--- src/rtl/dmem_pkg.sv ---
// Shared constants for the data memory and its two requesters.
package dmem_pkg;

   localparam int DMEM_WORDS = 4096;

   localparam logic [3:0] WE_NONE = 4'h0;
   localparam logic [3:0] WE_WORD = 4'hF;

   // Port index 0 is the CPU data port, 1 is the host/DMA loader.
   localparam logic PORT_CPU  = 1'b0;
   localparam logic PORT_HOST = 1'b1;

endpackage

--- src/rtl/rr_grant2.sv ---
// Combinational two-way round-robin picker; burst hold lets the last owner
// keep the grant while its burst allowance lasts.
module rr_grant2
   import dmem_pkg::*;
(
   input  logic [1:0] req,
   input  logic       last_owner,
   input  logic       hold_ok,
   output logic [1:0] gnt
);

   logic winner;

   always_comb begin
      winner = PORT_CPU;
      gnt    = 2'b00;
      case (req)
         2'b01: gnt = 2'b01;
         2'b10: gnt = 2'b10;
         2'b11: begin
            // Under contention the other port wins unless a burst is still running.
            winner = hold_ok ? last_owner : ~last_owner;
            gnt    = (winner == PORT_HOST) ? 2'b10 : 2'b01;
         end
         default: gnt = 2'b00;
      endcase
   end

endmodule

--- src/rtl/dmem_arbiter.sv ---
// Shares the single-ported dmem between the CPU (port 0) and host loader (port 1)
// with round-robin grants, bounded bursts and a fixed one-cycle response.
module dmem_arbiter
   import dmem_pkg::*;
#(
   parameter  int ADDR_W    = 32,
   parameter  int MAX_BURST = 4,
   localparam int CNT_W     = $clog2(MAX_BURST + 1)
) (
   input  logic              clk,
   input  logic              rst_n,
   input  logic              req0,
   input  logic              req1,
   input  logic [ADDR_W-1:0] addr0,
   input  logic [ADDR_W-1:0] addr1,
   input  logic [31:0]       wdata0,
   input  logic [31:0]       wdata1,
   input  logic [3:0]        we0,
   input  logic [3:0]        we1,
   output logic              gnt0,
   output logic              gnt1,
   output logic              rvalid0,
   output logic              rvalid1,
   output logic [31:0]       rdata0,
   output logic [31:0]       rdata1,
   output logic              mem_en,
   output logic [ADDR_W-1:0] mem_addr,
   output logic [31:0]       mem_d,
   output logic [3:0]        mem_we,
   input  logic [31:0]       mem_q
);

   localparam logic [CNT_W-1:0] BURST_LIMIT = CNT_W'(MAX_BURST);
   localparam logic [CNT_W-1:0] CNT_ONE     = CNT_W'(1);

   logic             last_owner;
   logic [CNT_W-1:0] burst_cnt;
   logic             rsp_valid;
   logic             rsp_owner;

   logic [1:0]       req_vec;
   logic [1:0]       gnt_vec;
   logic             hold_ok;
   logic             any_gnt;
   logic             gnt_port;
   logic             continuing;
   logic [CNT_W-1:0] burst_next;

   // Requests are masked while in reset so nothing reaches dmem.
   assign req_vec = {req1 & rst_n, req0 & rst_n};

   // A nonzero count means the last owner was granted in the previous cycle,
   // since any idle cycle clears it.
   assign hold_ok = (burst_cnt != '0) && (burst_cnt < BURST_LIMIT);

   rr_grant2 u_pick (
      .req        (req_vec),
      .last_owner (last_owner),
      .hold_ok    (hold_ok),
      .gnt        (gnt_vec)
   );

   assign gnt0     = gnt_vec[0];
   assign gnt1     = gnt_vec[1];
   assign any_gnt  = gnt0 | gnt1;
   assign gnt_port = gnt1 ? PORT_HOST : PORT_CPU;

   always_comb begin
      mem_en   = 1'b0;
      mem_addr = '0;
      mem_d    = '0;
      mem_we   = WE_NONE;
      if (gnt0) begin
         mem_en   = 1'b1;
         mem_addr = addr0;
         mem_d    = wdata0;
         mem_we   = we0;
      end else if (gnt1) begin
         mem_en   = 1'b1;
         mem_addr = addr1;
         mem_d    = wdata1;
         mem_we   = we1;
      end
   end

   always_comb begin
      continuing = (gnt_port == last_owner) && (burst_cnt != '0);
      burst_next = CNT_ONE;
      if (continuing) begin
         burst_next = (burst_cnt >= BURST_LIMIT) ? BURST_LIMIT : burst_cnt + CNT_ONE;
      end
   end

   // Reset leaves port 1 as last owner so port 0 wins the first contention.
   always_ff @(posedge clk or negedge rst_n) begin
      if (!rst_n) begin
         last_owner <= PORT_HOST;
         burst_cnt  <= '0;
         rsp_valid  <= 1'b0;
         rsp_owner  <= PORT_CPU;
      end else if (any_gnt) begin
         last_owner <= gnt_port;
         burst_cnt  <= burst_next;
         rsp_valid  <= 1'b1;
         rsp_owner  <= gnt_port;
      end else begin
         burst_cnt  <= '0;
         rsp_valid  <= 1'b0;
      end
   end

   assign rvalid0 = rsp_valid && (rsp_owner == PORT_CPU);
   assign rvalid1 = rsp_valid && (rsp_owner == PORT_HOST);
   assign rdata0  = rvalid0 ? mem_q : 32'h0;
   assign rdata1  = rvalid1 ? mem_q : 32'h0;

endmodule

--- config.mk ---
export PLATFORM = asap7
export DESIGN_NAME = dmem_arbiter
export DESIGN_NICKNAME = d
export VERILOG_FILES = /design/src/rtl/dmem_pkg.sv /design/src/rtl/rr_grant2.sv /design/src/rtl/dmem_arbiter.sv
export SDC_FILE = /design/constraint.sdc
export NUM_CORES = 1
export LEC_CHECK = 0
export BUFFER_PORTS_ARGS = -buffer_cell BUFx2_ASAP7_75t_R
export CORE_MARGIN = 1.5
export CORE_UTILIZATION = 41
export CORNER = TC
export DETAILED_ROUTE_END_ITERATION = 12
export PLACE_DENSITY_LB_ADDON = 0.2
export SETUP_SLACK_MARGIN = 15.0
export SLEW_MARGIN = 20
export SYNTH_ARGS = -nofsm -noshare
export SYNTH_HDL_FRONTEND = slang
export SYNTH_SLANG_ARGS = --single-unit
--- constraint.sdc ---
# times in ps, capacitances in fF
create_clock -name clk -period 302 [get_ports clk]
set_input_delay 15.1 -clock clk [delete_from_list [all_inputs] [get_ports clk]]
set_output_delay 15.1 -clock clk [all_outputs]
set_load 2 [all_outputs]
--- asap7_excerpts/config.mk ---
# Excerpt of asap7/config.mk
# The design's config.mk overrides what is set with ?=.
export DONT_USE_CELLS          = *x1p*_ASAP7* *xp*_ASAP7*
export DONT_USE_CELLS          += SDF* ICG*
export IO_PLACER_H             ?= M4
export IO_PLACER_V             ?= M5
export PLACE_DENSITY ?= 0.60
export MIN_ROUTING_LAYER       ?= M2
export MIN_CLK_ROUTING_LAYER   ?= M4
export MAX_ROUTING_LAYER       ?= M7
--- asap7_excerpts/tech.lef ---
# Excerpt of asap7/lef/asap7_tech_1x_201209.lef
LAYER M2
  TYPE ROUTING ;
  DIRECTION HORIZONTAL ;
  WIDTH 0.018 ;
  PITCH 0.045 0.036 ;
END M2
LAYER M3
  TYPE ROUTING ;
  DIRECTION VERTICAL ;
  PITCH 0.036 ;
  WIDTH 0.018 ;
END M3
LAYER M4
  TYPE ROUTING ;
  DIRECTION HORIZONTAL ;
  PITCH 0.048 ;
  WIDTH 0.024 ;
END M4
LAYER M5
  TYPE ROUTING ;
  DIRECTION VERTICAL ;
  PITCH 0.048 ;
  WIDTH 0.024 ;
END M5
LAYER M6
  TYPE ROUTING ;
  DIRECTION HORIZONTAL ;
  PITCH 0.064 ;
  WIDTH 0.032 ;
END M6
LAYER M7
  TYPE ROUTING ;
  DIRECTION VERTICAL ;
  PITCH 0.064 ;
  WIDTH 0.032 ;
  TYPE ROUTING ;
  DIRECTION VERTICAL ;
END M7
# Excerpt of asap7/lef/asap7sc7p5t_28_R_1x_220121a.lef
SITE asap7sc7p5t
  CLASS CORE ;
  SIZE 0.054 BY 0.270 ;
END asap7sc7p5t
--- asap7_excerpts/setRC.tcl ---
# Excerpt of asap7/setRC.tcl
# Resistance in kohm and capacitance in fF, per um of wire. Final timing uses extracted values instead.
set_layer_rc -layer M2 -resistance 4.62311E-02 -capacitance 1.84542E-01
set_layer_rc -layer M3 -resistance 3.63251E-02 -capacitance 1.53955E-01
set_layer_rc -layer M4 -resistance 2.03083E-02 -capacitance 1.89434E-01
set_layer_rc -layer M5 -resistance 1.93005E-02 -capacitance 1.71593E-01
set_layer_rc -layer M6 -resistance 1.18619E-02 -capacitance 1.76146E-01
set_layer_rc -layer M7 -resistance 1.25311E-02 -capacitance 1.47030E-01
set_wire_rc -signal -resistance 3.23151E-02 -capacitance 1.73323E-01
set_wire_rc -clock -resistance 5.13971E-02 -capacitance 1.44549E-01
--- asap7_excerpts/cells.lib ---
/* An excerpt, not the whole library; the values are those that the flow read. Cells: for some kinds
   of gate, the type with the most instances after synthesis of run 1. Some cells of the worst setup
   path after synthesis of run 1 are included. Delay tables are given for some arcs of that path,
   cut to the rows and columns near its slews and loads. Further tables are examples, with their
   first few index points only. All files have the units and conditions of the first. Everything
   else is left out. */
/* asap7/lib/NLDM/asap7sc7p5t_AO_RVT_TT_nldm_211120.lib.gz */
library (asap7sc7p5t_AO_RVT_TT_nldm_211120) {
  delay_model : table_lookup;
  capacitive_load_unit (1,ff);
  leakage_power_unit : "1pW";
  time_unit : "1ps";
  voltage_unit : "1V";
  nom_temperature : 25;
  nom_voltage : 0.7;
  operating_conditions (PVT_0P7V_25C) {
    process : 1;
    temperature : 25;
    voltage : 0.7;
  }
  lu_table_template (delay_template_7x7_x1) {
    variable_1 : input_net_transition;
    variable_2 : total_output_net_capacitance;
  }
  cell (AOI211x1_ASAP7_75t_R) {
    area : 0.17496;
    pin (Y) {
      direction : output;
      function : "(!A1 * !B * !C) + (!A2 * !B * !C)";
      max_capacitance : 46.08;
      timing () {
        related_pin : "A2";
        timing_sense : negative_unate;
        timing_type : combinational;
        cell_fall (delay_template_7x7_x1) {
          index_1 ("20, 40");
          index_2 ("2.88, 5.76");
          values ( \
            "32.1728, 48.5665", \
            "38.8025, 55.4117" \
          );
        }
      }
    }
    pin (A1) {
      direction : input;
      capacitance : 0.821352;
      rise_capacitance : 0.813361;
      fall_capacitance : 0.821352;
    }
    pin (A2) {
      direction : input;
      capacitance : 0.905058;
      rise_capacitance : 0.889274;
      fall_capacitance : 0.905058;
    }
    pin (B) {
      direction : input;
      capacitance : 0.880672;
      rise_capacitance : 0.866963;
      fall_capacitance : 0.880672;
    }
    pin (C) {
      direction : input;
      capacitance : 0.96419;
      rise_capacitance : 0.96419;
      fall_capacitance : 0.96351;
    }
  }
  cell (AOI21x1_ASAP7_75t_R) {
    area : 0.11664;
    leakage_power () {
      value : 126.959;
    }
    pin (Y) {
      direction : output;
      function : "(!A1 * !B) + (!A2 * !B)";
      max_capacitance : 23.04;
    }
    pin (A1) {
      direction : input;
      capacitance : 1.11252;
      rise_capacitance : 1.09883;
      fall_capacitance : 1.11252;
    }
    pin (A2) {
      direction : input;
      capacitance : 0.963289;
      rise_capacitance : 0.963289;
      fall_capacitance : 0.962465;
    }
    pin (B) {
      direction : input;
      capacitance : 1.13437;
      rise_capacitance : 1.13437;
      fall_capacitance : 1.1324;
    }
  }
}
/* asap7/lib/NLDM/asap7sc7p5t_INVBUF_RVT_TT_nldm_220122.lib.gz */
library (asap7sc7p5t_INVBUF_RVT_TT_nldm_211120) {
  lu_table_template (delay_template_7x7_x1) {
    variable_1 : input_net_transition;
    variable_2 : total_output_net_capacitance;
  }
  cell (BUFx2_ASAP7_75t_R) {
    area : 0.0729;
    leakage_power () {
      value : 136.426;
    }
    pin (Y) {
      direction : output;
      function : "A";
      max_capacitance : 92.16;
    }
    pin (A) {
      direction : input;
      capacitance : 0.534279;
      rise_capacitance : 0.534279;
      fall_capacitance : 0.53423;
    }
  }
  cell (BUFx6f_ASAP7_75t_R) {
    area : 0.1458;
    pin (Y) {
      direction : output;
      function : "A";
      max_capacitance : 184.32;
      timing () {
        related_pin : "A";
        timing_sense : positive_unate;
        timing_type : combinational;
        cell_fall (delay_template_7x7_x1) {
          index_1 ("10, 20, 40, 80");
          index_2 ("2.88, 5.76, 11.52");
          values ( \
            "17.6858, 19.9362, 23.7036", \
            "21.2604, 23.4789, 27.2467", \
            "27.2737, 29.6023, 33.501", \
            "35.5785, 38.1133, 42.1747" \
          );
        }
      }
    }
    pin (A) {
      direction : input;
      capacitance : 1.20287;
      rise_capacitance : 1.20169;
      fall_capacitance : 1.20287;
    }
  }
  cell (INVx1_ASAP7_75t_R) {
    area : 0.04374;
    leakage_power () {
      value : 51.1588;
    }
    pin (Y) {
      direction : output;
      function : "!A";
      max_capacitance : 46.08;
    }
    pin (A) {
      direction : input;
      capacitance : 0.619928;
      rise_capacitance : 0.619928;
      fall_capacitance : 0.619647;
    }
  }
}
/* asap7/lib/NLDM/asap7sc7p5t_SEQ_RVT_TT_nldm_220123.lib */
library (asap7sc7p5t_SEQ_RVT_TT_nldm_220123) {
  lu_table_template (delay_template_7x7) {
    variable_1 : input_net_transition;
    variable_2 : total_output_net_capacitance;
  }
  cell (DFFASRHQNx1_ASAP7_75t_R) {
    area : 0.37908;
    pin (QN) {
      direction : output;
      function : "IQN";
      max_capacitance : 46.08;
      timing () {
        related_pin : "CLK";
        timing_sense : non_unate;
        timing_type : rising_edge;
        cell_fall (delay_template_7x7) {
          index_1 ("5, 10, 20");
          index_2 ("2.88, 5.76");
          values ( \
            "67.2161, 80.6453", \
            "68.9454, 82.3745", \
            "72.3062, 85.7377" \
          );
        }
      }
    }
    pin (CLK) {
      direction : input;
      capacitance : 0.462899;
      rise_capacitance : 0.462899;
      fall_capacitance : 0.461096;
    }
    pin (D) {
      direction : input;
      capacitance : 0.561679;
      rise_capacitance : 0.561679;
      fall_capacitance : 0.558755;
    }
    pin (RESETN) {
      direction : input;
      capacitance : 0.73979;
      rise_capacitance : 0.73979;
      fall_capacitance : 0.737324;
    }
    pin (SETN) {
      direction : input;
      capacitance : 1.07945;
      rise_capacitance : 1.07724;
      fall_capacitance : 1.07945;
    }
    ff (IQN,IQNN) {
      clear : "!SETN";
      clocked_on : "CLK";
      next_state : "!D";
      preset : "!RESETN";
    }
  }
}
/* asap7/lib/NLDM/asap7sc7p5t_SIMPLE_RVT_TT_nldm_211120.lib.gz */
library (asap7sc7p5t_SIMPLE_RVT_TT_nldm_211120) {
  lu_table_template (delay_template_7x7_x1) {
    variable_1 : input_net_transition;
    variable_2 : total_output_net_capacitance;
  }
  power_lut_template (power_template_7x7_x1) {
    variable_1 : input_transition_time;
    variable_2 : total_output_net_capacitance;
  }
  cell (NAND2x2_ASAP7_75t_R) {
    area : 0.1458;
    pin (Y) {
      direction : output;
      function : "(!A) + (!B)";
      max_capacitance : 92.16;
      timing () {
        related_pin : "B";
        timing_sense : negative_unate;
        timing_type : combinational;
        cell_rise (delay_template_7x7_x1) {
          index_1 ("20, 40, 80, 160");
          index_2 ("2.88, 5.76");
          values ( \
            "16.9193, 22.8014", \
            "22.6464, 30.0821", \
            "30.8978, 40.9095", \
            "42.5444, 56.2274" \
          );
        }
      }
    }
    pin (A) {
      direction : input;
      capacitance : 1.92205;
      rise_capacitance : 1.92205;
      fall_capacitance : 1.84754;
    }
    pin (B) {
      direction : input;
      capacitance : 2.03952;
      rise_capacitance : 2.03814;
      fall_capacitance : 2.03952;
    }
  }
  cell (OR4x1_ASAP7_75t_R) {
    area : 0.10206;
    leakage_power () {
      value : 88.8269;
    }
    pin (Y) {
      direction : output;
      function : "(A) + (B) + (C) + (D)";
      max_capacitance : 46.08;
      timing () {
        related_pin : "C";
        timing_sense : positive_unate;
        timing_type : combinational;
        cell_fall (delay_template_7x7_x1) {
          index_1 ("10, 20, 40");
          index_2 ("0.72, 1.44, 2.88");
          values ( \
            "37.0221, 41.0928, 47.6996", \
            "39.0437, 43.1296, 49.7185", \
            "42.902, 46.9748, 53.553" \
          );
        }
      }
      internal_power () {
        related_pin : "D";
        rise_power (power_template_7x7_x1) {
          index_1 ("5, 10");
          index_2 ("0.72, 1.44, 2.88");
          values ( \
            "0.0961952, 0.100153, 0.1036", \
            "0.0931204, 0.0968892, 0.100507" \
          );
        }
      }
    }
    pin (A) {
      direction : input;
      capacitance : 0.596175;
      rise_capacitance : 0.596175;
      fall_capacitance : 0.592498;
    }
    pin (B) {
      direction : input;
      capacitance : 0.551855;
      rise_capacitance : 0.541074;
      fall_capacitance : 0.551855;
    }
    pin (C) {
      direction : input;
      capacitance : 0.547777;
      rise_capacitance : 0.537029;
      fall_capacitance : 0.547777;
    }
    pin (D) {
      direction : input;
      capacitance : 0.567232;
      rise_capacitance : 0.554792;
      fall_capacitance : 0.567232;
    }
  }
}
# [The excerpt's cells in the synthesized netlist of run 1]
[synth_cell_usage] cell="INVx1" count=142 area_um2=6.211
[synth_cell_usage] cell="OR4x1" count=136 area_um2=13.880
[synth_cell_usage] cell="AOI21x1" count=69 area_um2=8.048
[synth_cell_usage] cell="BUFx2" count=57 area_um2=4.155
[synth_cell_usage] cell="DFFASRHQNx1" count=6 area_um2=2.274
[synth_cell_usage] cell="BUFx6f" count=2 area_um2=0.292
[synth_cell_usage] cell="AOI211x1" count=1 area_um2=0.175
[synth_cell_usage] cell="NAND2x2" count=1 area_um2=0.146
[synth_cell_usage] cell="types not in the excerpt (15)" count=94 area_um2=8.646
[synth_cell_usage] cell="total" count=508 area_um2=43.827

# [Worst setup path after synthesis of run 1, arc by arc]
# Ideal clock, no wire load.
[synth_path_start] kind="register to output" launch_clock_arrival_ps=0.0
[synth_path_arcs] cell="DFFASRHQNx1" pins="CLK -> QN" edges="rise -> fall" input_slew_ps=0.0 load_cap_fF=4.48 arc_delay_ps=73.0 t_out_ps=73.0
[synth_path_arcs] cell="NAND2x2" pins="B -> Y" edges="fall -> rise" input_slew_ps=48.3 load_cap_fF=4.62 arc_delay_ps=29.2 t_out_ps=102.1
[synth_path_arcs] cell="AOI211x1" pins="A2 -> Y" edges="rise -> fall" input_slew_ps=34.2 load_cap_fF=3.87 arc_delay_ps=42.6 t_out_ps=144.7
[synth_path_arcs] cell="BUFx6f" pins="A -> Y" edges="fall -> fall" input_slew_ps=61.0 load_cap_fF=6.59 arc_delay_ps=34.6 t_out_ps=179.4
[synth_path_arcs] cell="BUFx6f" pins="A -> Y" edges="fall -> fall" input_slew_ps=14.1 load_cap_fF=5.48 arc_delay_ps=21.2 t_out_ps=200.6
[synth_path_arcs] cell="OR4x1" pins="C -> Y" edges="fall -> fall" input_slew_ps=11.0 load_cap_fF=1.11 arc_delay_ps=39.4 t_out_ps=240.0
[synth_path_arcs] cell="AOI21x1" pins="A1 -> Y" edges="fall -> rise" input_slew_ps=16.9 load_cap_fF=2.00 arc_delay_ps=17.9 t_out_ps=257.9
[synth_path_end] arrival_ps=257.9 required_time_ps=286.9 path_slack_ps=29.0

==> results of run 1 <==
==> cells by family after synthesis <==
family | Yosys count | synth area share (%)
other | 1 | 0.09980
buffers and inverters | 204 | 24.92
and+or+nand+nor | 216 | 48.04
DFF | 6 | 5.190
AOI/OAI and AO/OA | 80 | 21.39
xor gates and xnor gates | 1 | 0.3659
==> what timing repair did <==
item	CTS	global route
hold buffers	1	0
endpoints found under the setup margin	70	70
setup buffers	3	1
pin swaps	6	12
gates cloned	2	4
gates resized for setup	43	33
endpoints found under the hold margin	6	0
==> how the worst max path moves through the flow <==
stage / cells after the start / endpoint / slack, ps / startpoint
CTS: 7 / mem_addr[18] / -10 / burst_cnt[1]
global placement: 6 / mem_addr[16] / 30 / burst_cnt[1]
global route: 7 / mem_addr[10] / -26 / burst_cnt[1]
floorplan: 6 / mem_d[21] / 29 / burst_cnt[0]
detailed placement: 6 / mem_we[1] / 25 / burst_cnt[1]
finish: 7 / mem_addr[10] / -20 / burst_cnt[1]
==> routing by layer <==
layer  share of wire (%)  global-route usage [%]  vias up
M6                     0                       0        0
M7                     0                       0        -
M1                     -                       -     2285
M4                    18                   9.184      191
M3                    43                   22.10      554
M2                    28                   21.99     2816
M5                    11                   6.746        0
==> state kept, by name, summed over array words and instances, names as in the netlist <==
name,flops
rsp_owner,1
burst_cnt,3
last_owner,1
rsp_valid,1
==> layout by cell type, fill, tap and decap left out <==
cell type,count
NAND2x2,1
AND4x1,1
BUFx6f,6
BUFx10,3
INVx1,138
OAI22x1,1
OR4x1,136
DFFASRHQNx1,6
TIEHIx1,6
OAI21x1,1
AND3x1,36
NOR2x2,1
XOR2x2,1
BUFx4f,1
BUFx2,267
INVx2,3
BUFx5,2
NAND2x1,3
BUFx3,57
BUFx12f,6
INVx3,1
OA21x2,3
AND2x2,35
NOR3x1,1
AND4x2,1
OA211x2,3
AOI211x1,1
AO32x1,2
AOI21x1,69
NOR2x1,1
==> cell usage after synthesis, drive strengths merged <==
cell	instances	share of area, %
AND3	36	7.2
OAI21	1	0.27
DFFASRHQN	6	5.2
AOI211	1	0.40
NOR2	2	0.40
XOR2	1	0.37
INV	142	14
OAI22	1	0.33
OA21	3	0.70
TIEHI	1	0.10
OR4	136	32
AND2	35	7.0
NOR3	1	0.37
AND4	2	0.50
BUF	62	11
AOI21	69	18
OA211	3	0.80
NAND2	4	0.93
AO32	2	0.53
==> power by group through the flow <==
stage,Clock (uW),Sequential [uW],Combinational (uW)
3_3_place_gp,0,22.7,279
6_report,18.7,22.1,309
3_5_place_dp,0,22.9,282
4_1_cts,18.5,22.0,297
2_1_floorplan,0,22.6,189
5_1_grt,19.9,22.3,323
==> through the flow <==
stage	std cells	setup slack [ps]	cell area, um^2	total power, uW
final	867	-19.88	69.49	349.5
after global placement	853	30.25	66.28	301.3
after floorplan	513	28.96	44.05	211.7
after detailed placement	853	24.51	66.28	304.5
after global routing	867	-26.06	69.49	364.8
after CTS	862	-10.10	68.10	337.5
==> final cells by class <==
cell class	count	area share (%)
well taps	74	3.105
multi-input cells	297	44.10
clock buffers	3	0.3147
repair buffers	339	39.78
inverters	142	9.043
flip-flops and latches	6	3.273
tie cells	6	0.3777
==> worst max-delay path: cells and delay by family (launching register included) <==
| family | cells | cell delay (ps) |
|---|---|---|
| buf+inv | 3 | 95 |
| simple gates | 2 | 72 |
| flops | 1 | 69 |
| compound gates | 2 | 32 |
==> results.tsv, run 1 <==
stage	metric	value	unit
run_status	status	finished with violations	
run_status	violations	setup timing	
die	die_y	13.34	um
drt	vias	5846	
die	die_x	13.34	um
drt	drt_iter0_markers	142	
clock_tree	clk_latency	37	ps
drt	wl_m3	829	um
cells_and_area	seq_area	2.274	um^2
die	die_area	177.9	um^2
placement	portBuffers	308	
cells_and_area	fill_cells	627	
global_routing	grt_usage	12.11	%
drt	vias_per_cell	6.743	
cells_and_area	post-route-util	67.44	%
power_and_ir_drop	pwr-share-comb	88.3	%
worst_setup_path	crit_type	reg -> out	
drt	detail_route.first_pass.iterations	3	
clock_tree	htreeDepth	1	
cells_and_area	multiInputGateArea	30.65	um^2
synth	synth_area_per_cell	0.08627	um^2
sta	fmax	3107	MHz
worst_setup_path	critical_path_required	287	ps
global_routing	grt-ovfl-total	0	
worst_setup_path	cp-end-kind	output pin	
synth	synth_seq_area_share	5.190	%
placement	globalplace.congestion	0.5983	
power_and_ir_drop	power.leakage	0.06485	uW
power_and_ir_drop	p_int	182.6	uW
cells_and_area	final_nets	967	
power_and_ir_drop	p_seq_share	6.3	%
sta	min_period	321.9	ps
synth	synth_cell_type_count	23	
worst_setup_path	slowest_stage	DFFASRHQNx1	
power_and_ir_drop	p_per_area	5030	mW/mm^2
worst_setup_path	crit_path_frequent_cell	AOI21x1	
run	cap_violations	0	
cells_and_area	diodes	0	
power_and_ir_drop	ir_worst_vdd	2.269	mV
drt	drtAntennaViolNets	0	
drt	wirelength	1927	um
synth	ys_seq_elements	6	
sta	fin_hold_ws	7.113	ps
worst_setup_path	critPathMaxStageDelay	69	ps
worst_setup_path	r2r_start	burst_cnt[1]	
sta	relSlewSlack	49.01	%
drt	wire_per_inst	2.223	um
sta	fin_skew	2.060	ps
sta	period_share	106.6	%
power_and_ir_drop	p_switching	166.8	uW
clock_tree	tritoncts	built	
worst_setup_path	reg2regPathDepth	7	
die	pin_count	309	
drt	route.detailed.drc	0	
clock_tree	cts_buffers	3	
clock_tree	clk_path_buf_depth	2	
synth	synthCells	508	
sta	tightest_slew	163.2	ps
clock_tree	cts.sinks	6	
drt	wl_m2	548	um
sta	rsz0062_at_grt	yes	
die	core-area	103.0	um^2
power_and_ir_drop	clkPwrFrac	5.3	%
power_and_ir_drop	switching_share	47.73	%
sta	setup_ws	-19.88	ps
worst_setup_path	r2r_setup_slack	49	ps
global_routing	grt_pass1_wl	2871	um
die	rows	37	
sta	finalSetupTns	-1105	ps
sta	hold_violations	0	
worst_setup_path	crit_arrival	307	ps
cells_and_area	final_layout_size_suffix_gt1_share	49.31	%
global_routing	grt_max_degree	70	
worst_setup_path	critPathLaunchType	flip-flop	
worst_setup_path	path_cells	NAND2x2 -> BUFx3 -> AOI21x1 -> BUFx5 -> OR4x1 -> AOI21x1 -> BUFx2	
global_routing	grt_pass1_vias	5547	
worst_setup_path	r2r_end	last_owner	
placement	hpwl	1491	um
synth	yosys_warnings	1	
sta	maxSlewViolCount	0	
synth	synth.cell_area	43.83	um^2
die	start_util	42.54	%
clock_tree	root_buffer	BUFx2	
sta	setup_violations	68	
drt	route.m4.wl	341	um
hold_path	hold_class	in -> async	
worst_setup_path	cp_max_fo	24	
cells_and_area	synthToLayoutAreaGrowth	58.55	%
clock_tree	clkTransAtPathRegs	13	ps
No activity file was read; power rests on OpenSTA's default activity.
==> inputs of run 2 (changes only) <==
Settings changed: CORE_UTILIZATION 41 to 37.
Clock period 302 ps to 270 ps, I/O delays scaled along.
==> run 2 against run 1 <==
Compared with the run above:
- the flow still finishes with violations (setup timing)
- sequential power increased by 14%
- cell area down 0.61%
- sequential cell count unchanged
- core utilization is 7.0 points lower
- setup slack got worse by 34 ps
- worst hold slack is essentially flat
- register-to-register slack lost 15 ps
- sequential share of layout area is essentially flat
- largest cell class unchanged
==> results.tsv, run 2 (same netlist as run 1, synthesis figures left out) <==
stage	metric	value	unit	change
run_status	status	finished with violations		
run_status	violations	setup timing		
clock_tree	tritoncts	built		
global_routing	grt_pass1_vias	5463		-1.5%
worst_setup_path	critical_path_required	257	ps	-30 ps
placement	dpl_cell_area	67.04	um^2	+1.1%
drt	route.detailed.drc	0		unchanged
worst_setup_path	cp-end-kind	output pin		
worst_setup_path	reg2regPathDepth	5		-2
sta	fin_skew	1.079	ps	-0.9817 ps
clock_tree	cts.sinks	6		unchanged
worst_setup_path	path_cells	NAND2x2 -> AOI211x1 -> BUFx10 -> OR4x1 -> AOI21x1 -> BUFx2		
cells_and_area	layout_commonest_cell	BUFx2		
cells_and_area	final_layout_size_suffix_gt1_share	49.37	%	+0.064 points
worst_setup_path	crit_end	mem_addr[19]		
cells_and_area	final_nets	968		+0.10%
die	core-area	114.3	um^2	+11%
sta	rsz0062_at_grt	yes		
clock_tree	htreeDepth	1		unchanged
global_routing	grt-ovfl-total	0		unchanged
clock_tree	clk_latency	46	ps	+9 ps
power_and_ir_drop	p_per_area	5635	mW/mm^2	+12%
drt	vias	5821		-0.43%
placement	hpwl	1510	um	+1.3%
clock_tree	root_buffer	BUFx4		
clock_tree	clkTransAtPathRegs	12	ps	-2 ps
worst_setup_path	crit_arrival	310	ps	+4 ps
power_and_ir_drop	power.leakage	0.06324	uW	-2.5%
sta	tightest_slew	119.2	ps	-43.92 ps
drt	drtAntennaViolNets	0		unchanged
drt	wire_per_inst	2.166	um	-2.5%
global_routing	grt_pass1_wl	2851	um	-0.70%
placement	globalplace.congestion	0.5676		-5.1%
sta	setup_ws	-53.93	ps	-34.05 ps
global_routing	grt_max_degree	47		-33%
die	pin_count	309		unchanged
placement	portBuffers	308		unchanged
sta	relSlewSlack	62.74	%	+14 points
power_and_ir_drop	ir_worst_vdd	2.347	mV	+3.5%
die	die_y	13.88	um	+4.1%
worst_setup_path	cp_max_fo	44		+83%
clock_tree	clk_path_buf_depth	2		unchanged
die	die_area	192.7	um^2	+8.3%
drt	vias_per_cell	6.675		-1.0%
cells_and_area	seq_area	2.274	um^2	unchanged
sta	fmax	3087	MHz	
hold_path	hold_class	in -> reg		
cells_and_area	stdcell_area	69.07	um^2	-0.61%
sta	period_share	120.0	%	
die	start_util	38.35	%	-4.2 points
cells_and_area	fill_cells	684		+9.1%
drt	drt_iter0_markers	154		+8.5%
worst_setup_path	startpoint	burst_cnt[1]		
sta	setup_violations	70		+2.9%
die	die_x	13.88	um	+4.1%
worst_setup_path	critPathMaxStageDelay	68	ps	about the same
worst_setup_path	r2r_setup_slack	34	ps	-15 ps
clock_tree	post-cts-setup-buffers	0		-3
power_and_ir_drop	power	389.2	uW	+11%
cells_and_area	multiInputGateArea	30.66	um^2	about the same
sta	min_period	323.9	ps	
worst_setup_path	crit_type	reg -> out		
clock_tree	cts_buffers	3		unchanged
drt	detail_route.first_pass.iterations	3		unchanged
cells_and_area	final_cell_mix	BUFx2, INVx1, OR4x1		
worst_setup_path	critPathLaunchType	flip-flop		
worst_setup_path	slowest_stage	DFFASRHQNx1		
drt	wirelength	1889	um	-2.0%
sta	hold_violations	0		unchanged
worst_setup_path	r2r_end	rsp_owner		
sta	maxSlewViolCount	0		unchanged
cells_and_area	largest_reg_flops	3		unchanged
cells_and_area	diodes	0		unchanged
run	cap_violations	0		unchanged
cells_and_area	synthToLayoutAreaGrowth	57.59	%	
worst_setup_path	r2r_start	burst_cnt[1]		
die	rows	39		+5.4%
cells_and_area	regMostFlops	burst_cnt		
global_routing	grt_usage	11.15	%	-0.96 points
-- run 2: cell types whose count changed in the layout (fill, tap and decap cells not counted), moves of 2 or more --
| cell | before | now |
|---|---|---|
| BUFx12f | 6 | 1 |
| BUFx3 | 57 | 53 |
| BUFx4f | 1 | 5 |
| BUFx4 | 0 | 3 |
| BUFx6f | 6 | 9 |
| BUFx2 | 267 | 269 |
| BUFx5 | 2 | 0 |
-- run 2: routing by layer --
metal	track usage [%]	wire length, um	part of all wire [%]	vias up
M7	0	0	0	-
M2	23.78	650	34	2842
M5	5.258	155	8.2	2
M1	-	-	-	2287
M3	19.27	764	40	550
M4	6.951	318	17	140
M6	0	0	0	0
-- run 2: power by group --
| group | switching (uW) | leakage (uW) | internal [uW] | total, uW |
|---|---|---|---|---|
| sequential | 2.88 | 0.000980 | 22.3 | 25.2 |
| clock | 10.3 | 0.000358 | 19.8 | 30.1 |
| combinational | 171 | 0.0619 | 163 | 334 |
| total | 184 | 0.0632 | 205 | 389 |
-- run 2: layout make-up --
type                       count  area share, %
clock buffer                   3         0.4433
multi-input combinational    297          44.40
sequential                     6          3.293
timing repair buffer         340          39.12
inverter                     142          9.077
tie                            6         0.3800
tap                           78          3.293
-- run 2: worst min-delay path by stage --
stage / from / endpoint / cells after the start
after CTS: req0 / rsp_valid / 2
after detailed placement: rst_n / rsp_owner / 1
final: req0 / rsp_valid / 2
after global placement: rst_n / rsp_valid / 1
after global routing: req0 / rsp_valid / 2
after floorplan: rst_n / last_owner / 0
-- run 2: through the flow --
stage               util [%]  hold WS, ps  worst slack, ps  cells  TNS (ps)
global placement       58.66        19.28            5.391    863         0
global route           60.43        7.852           -60.95    872     -3979
detailed placement     58.66        20.15            3.667    863         0
finish                 60.43        7.143           -53.93    872     -3458
CTS                    60.17        6.004           -46.36    871     -2848
floorplan                  -       -13.17            6.060    513         0
-- run 2: timing repair --
item / 4_1_cts / 5_1_grt
pin swaps: 1 / 3
endpoints found under the setup margin: 92 / 102
gates cloned: 3 / 1
hold buffers: 2 / 0
gates resized for setup: 49 / 11
endpoints found under the hold margin: 6 / 0
-- run 2: worst max-delay path: cells and delay by family, from the launching register on --
| family | cells | cell delay, ps |
|---|---|---|
| simple gates | 2 | 73 |
| flops | 1 | 68 |
| buf+inv | 2 | 65 |
| compound gates | 2 | 43 |
